===== src/rtl/mem_copy_engine_if.sv =====
// Control and memory-port bundle for mem_copy_engine; fill/fill_data exist only
// when MEM_COPY_FILL_EN is defined.
interface mem_copy_engine_if #(
  parameter int WIDTH     = 8,
  parameter int ADDR_SIZE = 10
);
  logic                 start;
  logic [ADDR_SIZE-1:0] src;
  logic [ADDR_SIZE-1:0] dst;
  logic [ADDR_SIZE:0]   len;
  logic                 busy;
  logic                 done;
  logic [ADDR_SIZE:0]   count;
  logic                 mem_cs;
  logic                 mem_wen;
  logic [ADDR_SIZE-1:0] mem_addr;
  logic [WIDTH-1:0]     mem_din;
  logic [WIDTH-1:0]     mem_dout;
`ifdef MEM_COPY_FILL_EN
  logic                 fill;
  logic [WIDTH-1:0]     fill_data;
`endif

  modport master (
`ifdef MEM_COPY_FILL_EN
    input  fill, fill_data,
`endif
    input  start, src, dst, len, mem_dout,
    output busy, done, count, mem_cs, mem_wen, mem_addr, mem_din
  );

  modport slave (
`ifdef MEM_COPY_FILL_EN
    output fill, fill_data,
`endif
    output start, src, dst, len, mem_dout,
    input  busy, done, count, mem_cs, mem_wen, mem_addr, mem_din
  );
endinterface


===== src/rtl/mem_copy_engine.sv =====
// Block copy inside one single-port memory: read/write alternate, one word per 2 cycles;
// done pulses the cycle after the last write. MEM_COPY_FILL_EN adds a 1-word/cycle fill mode.
module mem_copy_engine #(
  parameter int WIDTH     = 8,
  parameter int ADDR_SIZE = 10
) (
  input  logic              clk,
  input  logic              reset,
  mem_copy_engine_if.master bus
);
  typedef enum logic [1:0] {IDLE = 2'd0, RD = 2'd1, WR = 2'd2} state_t;

  state_t               state, state_nxt;
  logic [ADDR_SIZE-1:0] src_l, dst_l;
  logic [ADDR_SIZE:0]   len_l, count, count_nxt, count_inc;
  logic                 done, done_nxt, load;
  logic                 fill_l, fill_in;
  logic [WIDTH-1:0]     fill_data_l, fill_data_in;
  logic                 cs, wen;
  logic [ADDR_SIZE-1:0] addr;
  logic [WIDTH-1:0]     din;

`ifdef MEM_COPY_FILL_EN
  assign fill_in      = bus.fill;
  assign fill_data_in = bus.fill_data;
`else
  assign fill_in      = 1'b0;
  assign fill_data_in = '0;
`endif

  assign count_inc = count + 1'b1;

  always_ff @(posedge clk or posedge reset) begin
    if (reset) begin
      state       <= IDLE;
      done        <= 1'b0;
      count       <= '0;
      src_l       <= '0;
      dst_l       <= '0;
      len_l       <= '0;
      fill_l      <= 1'b0;
      fill_data_l <= '0;
    end else begin
      state <= state_nxt;
      done  <= done_nxt;
      count <= count_nxt;
      if (load) begin
        src_l       <= bus.src;
        dst_l       <= bus.dst;
        len_l       <= bus.len;
        fill_l      <= fill_in;
        fill_data_l <= fill_data_in;
      end
    end
  end

  always_comb begin
    state_nxt = state;
    done_nxt  = 1'b0;
    count_nxt = count;
    load      = 1'b0;
    cs        = 1'b0;
    wen       = 1'b0;
    addr      = '0;
    din       = '0;
    case (state)
      IDLE: begin
        if (bus.start) begin
          count_nxt = '0;
          if (bus.len != '0) begin
            load      = 1'b1;
            state_nxt = fill_in ? WR : RD;
          end else begin
            done_nxt = 1'b1;
          end
        end
      end
      RD: begin
        cs        = 1'b1;
        addr      = src_l + count[ADDR_SIZE-1:0];
        state_nxt = WR;
      end
      WR: begin
        // Copy data comes straight from the registered read launched in the prior RD cycle.
        cs        = 1'b1;
        wen       = 1'b1;
        addr      = dst_l + count[ADDR_SIZE-1:0];
        din       = fill_l ? fill_data_l : bus.mem_dout;
        count_nxt = count_inc;
        if (count_inc == len_l) begin
          done_nxt  = 1'b1;
          state_nxt = IDLE;
        end else begin
          state_nxt = fill_l ? WR : RD;
        end
      end
      default: state_nxt = IDLE;
    endcase
  end

  assign bus.busy     = (state != IDLE);
  assign bus.done     = done;
  assign bus.count    = count;
  assign bus.mem_cs   = cs;
  assign bus.mem_wen  = wen;
  assign bus.mem_addr = addr;
  assign bus.mem_din  = din;
endmodule


===== src/flat_wrapper.sv =====
// flat-port wrapper written by rule: the top's interface ports become plain ports
module mem_copy_engine_flat 
#(
  parameter int WIDTH     = 8,
  parameter int ADDR_SIZE = 10
)
  (clk, reset, bus_start, bus_src, bus_dst, bus_len, bus_mem_dout, bus_busy, bus_done, bus_count, bus_mem_cs, bus_mem_wen, bus_mem_addr, bus_mem_din);
  mem_copy_engine_if #(.WIDTH(WIDTH), .ADDR_SIZE(ADDR_SIZE)) bus_i ();
  input  logic clk;
  input  logic reset;
  input wire logic [$bits(bus_i.start)-1:0] bus_start;
  input wire logic [$bits(bus_i.src)-1:0] bus_src;
  input wire logic [$bits(bus_i.dst)-1:0] bus_dst;
  input wire logic [$bits(bus_i.len)-1:0] bus_len;
  input wire logic [$bits(bus_i.mem_dout)-1:0] bus_mem_dout;
  output wire logic [$bits(bus_i.busy)-1:0] bus_busy;
  output wire logic [$bits(bus_i.done)-1:0] bus_done;
  output wire logic [$bits(bus_i.count)-1:0] bus_count;
  output wire logic [$bits(bus_i.mem_cs)-1:0] bus_mem_cs;
  output wire logic [$bits(bus_i.mem_wen)-1:0] bus_mem_wen;
  output wire logic [$bits(bus_i.mem_addr)-1:0] bus_mem_addr;
  output wire logic [$bits(bus_i.mem_din)-1:0] bus_mem_din;
  assign bus_i.start = bus_start;
  assign bus_i.src = bus_src;
  assign bus_i.dst = bus_dst;
  assign bus_i.len = bus_len;
  assign bus_i.mem_dout = bus_mem_dout;
  assign bus_busy = bus_i.busy;
  assign bus_done = bus_i.done;
  assign bus_count = bus_i.count;
  assign bus_mem_cs = bus_i.mem_cs;
  assign bus_mem_wen = bus_i.mem_wen;
  assign bus_mem_addr = bus_i.mem_addr;
  assign bus_mem_din = bus_i.mem_din;
  mem_copy_engine #(.WIDTH(WIDTH), .ADDR_SIZE(ADDR_SIZE)) u_core (.clk(clk), .reset(reset), .bus(bus_i));
endmodule

===== config.mk =====
export PLATFORM = asap7
export DESIGN_NAME = mem_copy_engine_flat
export DESIGN_NICKNAME = d
export VERILOG_FILES = /design/src/rtl/mem_copy_engine_if.sv /design/src/rtl/mem_copy_engine.sv /design/src/flat_wrapper.sv
export SDC_FILE = /design/constraint.sdc
export NUM_CORES = 1
export LEC_CHECK = 0
export BUFFER_PORTS_ARGS = -buffer_cell BUFx4_ASAP7_75t_R
export CORE_ASPECT_RATIO = 0.7
export CORE_UTILIZATION = 40
export CORNER = BC
export CTS_BUF_LIST = BUFx16f_ASAP7_75t_R
export DETAILED_ROUTE_END_ITERATION = 10
export PLACE_DENSITY = 0.66
export SYNTH_ARGS = -nofsm -noshare
export SYNTH_HDL_FRONTEND = slang
export SYNTH_SLANG_ARGS = --single-unit

===== constraint.sdc =====
# times in ps, capacitances in fF
create_clock -name clk -period 330 [get_ports clk]
set_input_delay 16.5 -clock clk [delete_from_list [all_inputs] [get_ports clk]]
set_output_delay 16.5 -clock clk [all_outputs]
set_load 5 [all_outputs]

Word level (Yosys, flattened, before mapping)

Cells that the tools add are included.

Logic and storage cells: 38
Output and inout bits: 33
Input bits: 42
Register bits after elaboration: 45

Reduce and logical (&&, ||, !) cells: 7
$add $sub $neg: 3
Multiplexer cells: 17
Eq/ne operators: 5

Operators by type and width:

| cell                                                   | count |
|---|---|
| one-hot mux 11 bit (2 select lines)                    | 1 |
| adder 10 bit                                           | 2 |
| one-hot mux 10 bit (2 select lines)                    | 1 |
| adder 11 x 1 -> 11 bit (second input constant)         | 1 |
| equality test 11 bit                                   | 1 |
| 2-to-1 mux 11 bit                                      | 1 |
| nonzero test 11 bit                                    | 1 |
| 2-to-1 mux 1 bit                                       | 9 |
| 2-to-1 mux 8 bit                                       | 1 |
| one-hot mux 2 bit (3 select lines)                     | 1 |
| 2-to-1 mux 2 bit                                       | 2 |
| AND reduction 2 bit                                    | 2 |
| nonzero test 2 bit                                     | 2 |
| equality test 2 x 1 -> 1 bit (second input constant)   | 1 |
| equality test 2 bit (second input constant)            | 1 |
| zero test 2 bit                                        | 1 |
| inequality test 2 x 1 -> 1 bit (second input constant) | 1 |
| inequality test 2 bit (second input constant)          | 1 |
| one-hot mux 1 bit (2 select lines)                     | 1 |
| OR reduction 2 bit                                     | 1 |

Logic depth before layout (Yosys ltp)

Gate-level depths: netlist of run 1.

Depth after elaboration: 4
Gate-level depth with buffers: 10
Mapped depth without buffers: 9

Least setup slack after synthesis of run 1

OpenSTA, ideal clock, no wires.

Path kind: reg-to-reg
From: register u_core.count[2], in the netlist u_core.bus.count[2]
To: register u_core.done, in the netlist u_core.bus.done
Cell stages (with the launch flop): 10
Slack: 46.1 ps
Data required time: 314.4 ps
Library setup time: 15.6 ps
Path buffers: 1
Arrival time: 268.3 ps
Clock period less this slack: 283.9 ps
Path through: DFFASRHQNx1 -> BUFx6f -> OR4x1 -> OR3x2 -> OR3x2 -> OR2x6 -> OR2x6 -> AO32x1 -> OR5x1 -> OAI22x1

Cells in the longest elaborated chain, start to end: 4

Ends and longest elaborated chain:

| item                               | RTL line              | RTL |
|---|---|---|
| from (decl)                        | mem_copy_engine.sv:15 | `logic [ADDR_SIZE:0] len_l, count, count_nxt, count_inc;` |
| from (signal assigned)             | mem_copy_engine.sv:46 | `count <= count_nxt;` |
| adder 11 x 1 -> 11 bit             | mem_copy_engine.sv:31 | `assign count_inc = count + 1'b1;` |
| equality test 11 bit               | mem_copy_engine.sv:90 | `if (count_inc == len_l) begin` |
| 2-to-1 mux 1 bit                   | mem_copy_engine.sv:90 |  |
| one-hot mux 1 bit (2 select lines) | mem_copy_engine.sv:66 | `case (state)` |
| via u_core.done_nxt                | mem_copy_engine.sv:16 | `logic done, done_nxt, load;` |
| to (signal assigned)               | mem_copy_engine.sv:45 | `done <= done_nxt;` |
| to (decl)                          | mem_copy_engine.sv:16 |  |

The timed path passes the listed nets, and every way through them passes these cells.
A chain may end at the register's enable or synchronous reset.

Worst setup path after layout of run 1

From: register u_core.state[0]
To: output port bus_mem_addr[6]

Cells in the longest elaborated chain, start to end: 2
Elaborated cells on any way between the ends: 3
Those cells by class: eq/ne: 2; mux: 1

Ends and longest elaborated chain:

| item                                                                       | RTL line              | RTL |
|---|---|---|
| from (decl)                                                                | mem_copy_engine.sv:13 | `state_t state, state_nxt;` |
| from (signal assigned)                                                     | mem_copy_engine.sv:44 | `state <= state_nxt;` |
| equality test 2 bit / equality test 2 x 1 -> 1 bit (equally long branches) | mem_copy_engine.sv:66 |  |
| one-hot mux 10 bit (2 select lines) *                                      | mem_copy_engine.sv:66 |  |
| to (decl)                                                                  | flat_wrapper.sv:21    | `output wire logic [$bits(bus_i.mem_addr)-1:0] bus_mem_addr;` |

Every way passes the cells marked *; elsewhere a longest branch is shown, timed or not.

==> results of run 1 <==
[state kept, by name, indices dropped and copies added, names as in the netlist]
register,count
u_core.len_l,11
u_core.dst_l,10
u_core.bus.done,1
u_core.state,2
u_core.bus.count,11
u_core.src_l,10
[through the flow]
| stage | worst slack (ps) | cells |
|---|---|---|
| 2_1_floorplan | 46.1 | 387 |
| 4_1_cts | 1.37 | 522 |
| 3_3_place_gp | 42.0 | 514 |
| 3_5_place_dp | 37.8 | 514 |
| 5_1_grt | 1.79 | 522 |
| 6_report | 11.2 | 522 |
[cell usage in the layout, fill, tap and decap left out]
| master | Yosys | final |
|---|---|---|
| OAI21x1 | 9 | 9 |
| MAJx2 | 4 | 4 |
| AOI211x1 | 2 | 2 |
| NOR2x1 | 2 | 2 |
| XOR2x2 | 10 | 10 |
| INVx5 | 0 | 1 |
| OR4x1 | 6 | 6 |
| INVx1 | 27 | 26 |
| OR5x1 | 3 | 3 |
| AND4x1 | 2 | 2 |
| INVx3 | 0 | 1 |
| AO21x2 | 1 | 1 |
| BUFx4 | 0 | 74 |
| AND5x1 | 1 | 1 |
| AO211x2 | 1 | 1 |
| NOR3x1 | 1 | 1 |
| NAND2x1 | 38 | 38 |
| CKINVDCx5p33 | 0 | 1 |
| OA211x2 | 2 | 2 |
| OAI22x1 | 2 | 2 |
| OA31x2 | 2 | 2 |
| OR2x2 | 10 | 10 |
| AO21x1 | 27 | 27 |
| AND2x2 | 8 | 8 |
| OR2x6 | 2 | 2 |
| AO32x1 | 7 | 7 |
| AOI21x1 | 3 | 3 |
| OA21x2 | 46 | 46 |
| FAx1 | 1 | 1 |
| TIEHIx1 | 1 | 45 |
| BUFx3 | 2 | 12 |
| OR3x2 | 2 | 2 |
| DFFASRHQNx1 | 45 | 45 |
| AND3x1 | 28 | 28 |
| AO221x1 | 1 | 1 |
| XNOR2x2 | 15 | 15 |
| AO22x1 | 1 | 1 |
| INVx2 | 0 | 1 |
| OR3x1 | 8 | 8 |
| BUFx16f | 0 | 5 |
[cells in the mapped netlist (4+ instances only)]
library cell,number,area (um^2)
AND2x2,8,0.700
AND3x1,28,2.45
AO21x1,27,2.36
AO32x1,7,0.816
BUFx2,21,1.53
DFFASRHQNx1,45,17.1
INVx1,27,1.18
MAJx2,4,0.525
NAND2x1,38,3.32
OA21x2,46,4.69
OAI21x1,9,1.05
OR2x2,10,0.875
OR3x1,8,0.700
OR4x1,6,0.612
XNOR2x2,15,2.41
XOR2x2,10,1.60
[critical path: cells and delay by family, from the launching register on]
kind	cells	cell delay, ps
compound gates	3	58
xor+xnor	1	24
fa+ha+maj	1	31
buf+inv	2	41
flops	1	53
simple gates	3	61
[logic make-up (layout without fill, tap and decap cells)]
logic type / count (synthesis) / after routing / share of synthesized area [%]
AO/OA/AOI/OAI: 104 / 104 / 24.1
buffers and inverters: 52 / 121 / 6.84
adder cells (fa/ha/maj): 5 / 5 / 1.57
XOR/XNOR: 25 / 25 / 8.63
AND/OR/NAND/NOR: 111 / 111 / 22.0
other: 1 / 45 / 0.0942
flip-flops: 45 / 45 / 36.7
[layer usage]
metal	global-route usage (%)	vias to the layer above	wire, um
M5	1.86	0	29
M6	0	0	0
M3	13.6	236	461
M1	-	1353	-
M2	21.5	1986	476
M7	0	-	0
M4	2.50	44	96
[final cells by class]
type / count / share of cell area [%]
clock buffer: 5 / 2.72
tap: 66 / 3.26
tie: 45 / 3.34
sequential: 45 / 28.9
multi-input combinational: 245 / 44.3
inverter: 27 / 2.03
clock inverter: 3 / 0.840
timing repair buffer: 86 / 14.6
[how the worst min path moves through the flow]
stage / start / to / slack [ps] / cells past startpoint
2_1_floorplan: bus_dst[1] / u_core.dst_l[1] / 21 / 1
3_3_place_gp: bus_dst[7] / u_core.dst_l[7] / 38 / 2
3_5_place_dp: bus_dst[7] / u_core.dst_l[7] / 38 / 2
4_1_cts: bus_dst[8] / u_core.dst_l[8] / 2 / 2
5_1_grt: bus_dst[7] / u_core.dst_l[7] / 1 / 2
6_report: bus_dst[7] / u_core.dst_l[7] / 2 / 2
[power by group through the flow]
stage / logic (mW) / clock network, mW / registers [mW]
4_1_cts: 1.04 / 0.240 / 0.377
5_1_grt: 1.08 / 0.248 / 0.383
3_3_place_gp: 1.03 / 0 / 0.380
6_report: 1.04 / 0.240 / 0.378
2_1_floorplan: 0.854 / 0 / 0.365
3_5_place_dp: 1.04 / 0 / 0.380
==> results.md, run 1 <==
- Number of warnings issued by yosys: 1
- CTS sink count: 45
- Synthesized area divided by synthesized cell count: 0.135 um^2
- Antenna viol nets, final: 0
- Worst hold path type: in2reg
- Number of search-and-repair iterations in the first detailed-routing pass: 5
- Vias: 3,619
- Flop and latch count out of synthesis: 45
- Endpoints failing hold: 0
- Timing startpoint of the critical path: u_core.state[0]
- Arrival @ worst endpoint: 302 ps
- Worst-path cell chain: INVx2 -> OR3x1 -> AND2x2 -> FAx1 -> OA21x2 -> AO21x1 -> AO21x1 -> XOR2x2 -> AND2x2 -> BUFx4
- Die extent in x: 14.9 um
- Layout Nets: 498
- Maximum clock frequency: 3.14 GHz
- Number of port buffers: 74
- Fraction of final layout cells with drive strength greater than 1: 43.4%
- Cells on worst reg2reg path: 8
- Layout Utilization: 51.5%
- Number of filler cells placed in the layout: 652
- Setup Crit Path Kind: reg2out
- Result of the run: finished, final reports clean
- Final hold slack: 2.41 ps
- Part of the power in the clock network: 14.5%
- Main synth FF type: DFFASRHQNx1
- Overflow left after global routing: 0
- Number of gates resized after cts: 0
- CP Launch Type: flop
- Static leakage power: 34.9 nW
- CP max stage delay: 53 ps
- Capturing element of the worst setup path: bus_mem_addr[6]
- Cell area after synthesis: 46.4 um^2
- Final Cell Area: 59.0 um^2
- Worst-case vdd ir drop: 7410 uV
- Effective utilization at floorplan: 40.6%
- Post-route minimum period: 319 ps
- Setup-failing EPs final: 0
- Total of hold buffers inserted after clock tree synthesis: 0
- Combinational Power Share: 62.8%
- Post-route DRC: 0
- Minimum setup slack among reg-to-reg paths: 47 ps
- I/O pins: 75
- Cts bufs inserted: 5
- Post-DP HPWL: 840 um
- Routed len/inst: 2.04 um
- Total setup buffers inserted after CTS: 0
- Area occupied by multi-input gates: 26.2 um^2
- Floorplan die area: 164 um^2
- Clock tree from TritonCTS: done
- Wire length of the first global-routing pass: 1690 um
- Sequential cell area: 17.1 um^2
- All-layer global routing usage: 8.05%
- Internal power: 0.980 mW
- Chip height: 11.0 um
- Slew at the pin closest to its max-slew limit: 129 ps
- Total power after layout: 1.66 mW
- Net switching power of the design: 0.681 mW
- Number of max-cap violations: 0
- Critical Path Sink Type: output port
- Power per cell area: 28,100 nW/um^2
- Fin crit share: 96.6%
- Rows: 33
- Routability congestion estimate: 0.568
- Count of inserted antenna diode cells: 0
- Area of the core: 115 um^2
- Post-synthesis to final-layout area growth: 27.1%
- Setup Total Neg Slack: 0 ps
- Drt via density: 6.93
- Detailed-route wire length: 1060 um
- Distinct cell type count of the synthesized netlist: 36
- Reg2Reg Launch Point: u_core.bus.count[3]
- Number of global-route vias before repair: 3,267
- Post-synth ARST share: 100%
- Max-slew violations: 0
- RSZ-0062 raised after global routing: no
- Max FO, Critical Path: 9
- Sequential cell area fraction in the yosys report: 36.7%
- Sequential cell fraction of total power: 22.8%
- Library cell used as clock root buffer: BUFx16f
- Initial DRC Count: 87
- Pin count of the biggest net entering global routing: 34
- Depth of the CTS H-tree: 2
- Worst rel slew slack: 59.7%
- Post-route clock skew: 2.62 ps
- Endpoint required time on the critical path: 314 ps
- Proportion of total power due to net switching: 41.0%
- Cell count after synthesis: 343
- Critical-path cell with the highest stage delay: DFFASRHQNx1
- Capture instance of the worst register-to-register path: u_core.bus.done
- Number of buffers on the longest clock path: 2
- Skew-Pair Late Insertion Delay: 33 ps
- Placed standard-cell area: 56.9 um^2
- Clock slew at the register clock pins of the worst setup and hold paths: 10 ps
Power figures use the tool's default switching activity.
==> inputs of run 2 (changes only) <==
==> constraint.sdc (replaced) <==
# times in ps, capacitances in fF
create_clock -name clk -period 330 [get_ports clk]
set_input_delay 16.5 -clock clk [delete_from_list [all_inputs] [get_ports clk]]
set_output_delay 16.5 -clock clk [all_outputs]
set_load 2 [all_outputs]
==> run 2 against run 1 <==
Net effect: utilization fell by 0.17 points; critical path depth shrank 1; first-iteration DRC count rose by 72%; via count is 0.25% higher; total power fell by 5.3%; setup slack improved by 3.2 ps; design area fell by 0.32%.
==> results.md, run 2 (synthesized netlist as in run 1, its figures left out) <==
- Number of port buffers: 74 (unchanged)
- Endpoint required time on the critical path: 314 ps (about the same)
- Arrival @ worst endpoint: 299 ps (-3 ps)
- Post-DP HPWL: 820 um (-2.3%)
- Depth of the CTS H-tree: 2 (unchanged)
- RSZ-0062 raised after global routing: no
- Post-route clock skew: 2.55 ps (-0.0725 ps)
- Vias: 3,628 (+0.25%)
- CP max stage delay: 66 ps (+13 ps)
- Library cell used as clock root buffer: BUFx16f
- Number of search-and-repair iterations in the first detailed-routing pass: 4 (-1)
- Max FO, Critical Path: 10 (+1)
- Post-synthesis to final-layout area growth: 26.7%
- Power per cell area: 26,700 nW/um^2 (-5.0%)
- Number of global-route vias before repair: 3,206 (-1.9%)
- Number of buffers and inverters on the critical path: 2 (unchanged)
- CP Launch Type: flop
- Worst rel slew slack: 53.7% (-6.0 points)
- Most used cells in the layout excluding fill and tap cells: BUFx4 (74), OA21x2 (46), DFFASRHQNx1 (45), TIEHIx1 (45), NAND2x1 (38)
- Antenna viol nets, final: 0 (unchanged)
- M2 Resource Use GR: 20.6% (-0.93 points)
- Number of buffers on the longest clock path: 2 (unchanged)
- Clock slew at the register clock pins of the worst setup and hold paths: 9 ps (about the same)
- Slew at the pin closest to its max-slew limit: 148 ps (+19.3 ps)
- Skew-Pair Late Insertion Delay: 33 ps (about the same)
- Worst hold path type: in2reg
- Post-route minimum period: 316 ps (-3.23 ps)
- M3 track utilization from global routing: 13.0% (-0.66 points)
- Routed len/inst: 1.98 um (-2.9%)
- Worst hold path startpoint: bus_dst[3]
- Timing startpoint of the critical path: u_core.bus.count[4]
- Number of max-cap violations: 0 (unchanged)
- Placement Setup Slack: 50.8 ps (+13.0 ps)
- Critical Path Sink Type: output port
- Regs by FF count: u_core.bus.count x11, u_core.len_l x11
- All-layer global routing usage: 7.74% (-0.31 points)
- Detailed-route wire length: 1030 um (-2.9%)
- Layout Nets: 499 (+0.20%)
- Wire length of the first global-routing pass: 1640 um (-2.9%)
- Kind of cell with the highest combined delay on the critical path: simple AND/OR/NAND/NOR gates
- Overflow left after global routing: 0 (unchanged)
- Most common library cell in the layout ignoring fill and taps: BUFx4
- Maximum clock frequency: 3.17 GHz (+1.0%)
- Area of the core: 115 um^2 (unchanged)
- Fin crit share: 95.6% (-0.98 points)
- Initial DRC Count: 150 (+72%)
- Post-route DRC: 0 (unchanged)
- Reg2Reg Launch Point: u_core.bus.count[1]
- Fraction of final layout cells with drive strength greater than 1: 43.2% (-0.22 points)
- Worst-case vdd ir drop: 6830 uV (-7.8%)
- I/O pins: 75 (unchanged)
- Rows: 33 (unchanged)
- Endpoints failing hold: 0 (unchanged)
- Worst path setup slack after routing: 14.4 ps (+3.23 ps)
- Worst-path cell chain: INVx1 -> OA211x2 -> OR4x1 -> OR3x1 -> OA31x2 -> OA21x2 -> OR2x2 -> AND3x1 -> BUFx4
- CTS sink count: 45 (unchanged)
- Setup-failing EPs final: 0 (unchanged)
- Result of the run: finished, final reports clean
- Routability congestion estimate: 0.582 (+2.3%)
- Top Usage Layer GRT: M2
- Floorplan die area: 164 um^2 (unchanged)
- Total of hold buffers inserted after clock tree synthesis: 0 (unchanged)
- Effective utilization at floorplan: 40.6% (unchanged)
- Max-slew violations: 0 (unchanged)
- M4 routing resource usage after global routing: 2.71% (+0.21 points)
- Pin count of the biggest net entering global routing: 35 (+2.9%)
- Static leakage power: 35.0 nW (+0.36%)
- Number of gates resized after cts: 0 (unchanged)
- Clock tree from TritonCTS: done
- Chip height: 11.0 um (unchanged)
- Drt via density: 6.95 (+0.25%)
- Count of inserted antenna diode cells: 0 (unchanged)
- Setup Total Neg Slack: 0 ps (unchanged)
- Die extent in x: 14.9 um (unchanged)
- Total setup buffers inserted after CTS: 0 (unchanged)
- Cts bufs inserted: 5 (unchanged)
- Critical-path cell with the highest stage delay: DFFASRHQNx1
- Setup Crit Path Kind: reg2out
run 2: metal layers:
metal,wire length (um),part of all wire (%),vias up
M2,456,44,1976
M1,-,-,1354
M4,109,11,48
M5,31,3.0,0
M7,0,0,-
M3,434,42,250
M6,0,0,0
run 2: through the flow:
stage	utilization, %	hold WS, ps	power, mW	cell area, um^2	instances
after floorplan	-	21.4	1.15	48.4	387
after global placement	49.8	38.3	1.34	57.0	515
after detailed placement	49.8	38.4	1.35	57.0	515
after CTS	51.4	2.72	1.57	58.8	522
after global routing	51.4	2.04	1.62	58.8	522
final	51.4	3.29	1.57	58.8	522
run 2: cell type report:
class	instances	area (um^2)
Tie cell	45	1.97
Inverter	27	1.18
Fill cell	628	55.7
Sequential cell	45	17.1
Tap cell	66	1.92
Clock inverter	2	0.175
Clock buffer	5	1.60
Timing Repair Buffer	87	8.75
Multi-Input combinational cell	245	26.2
run 2: path summary, 6_finish.rpt:
kind | end | slack, ps | cells after the start
min in group asynchronous | u_core.dst_l[8] | 25 | 2
setup reg to reg | u_core.bus.done | 47 | 8
setup / recovery | bus_mem_addr[7] | 14 | 9
max in group asynchronous | u_core.bus.count[8] | 229 | 3
hold / removal | u_core.dst_l[3] | 3 | 2
hold reg to reg | u_core.src_l[7] | 49 | 2
run 2: report_power, final:
part | internal [mW] | leakage (nW) | switching [mW] | total, mW
registers | 0.308 | 5.25 | 0.0702 | 0.378
logic | 0.528 | 28.0 | 0.438 | 0.966
clock network | 0.142 | 1.76 | 0.0856 | 0.227
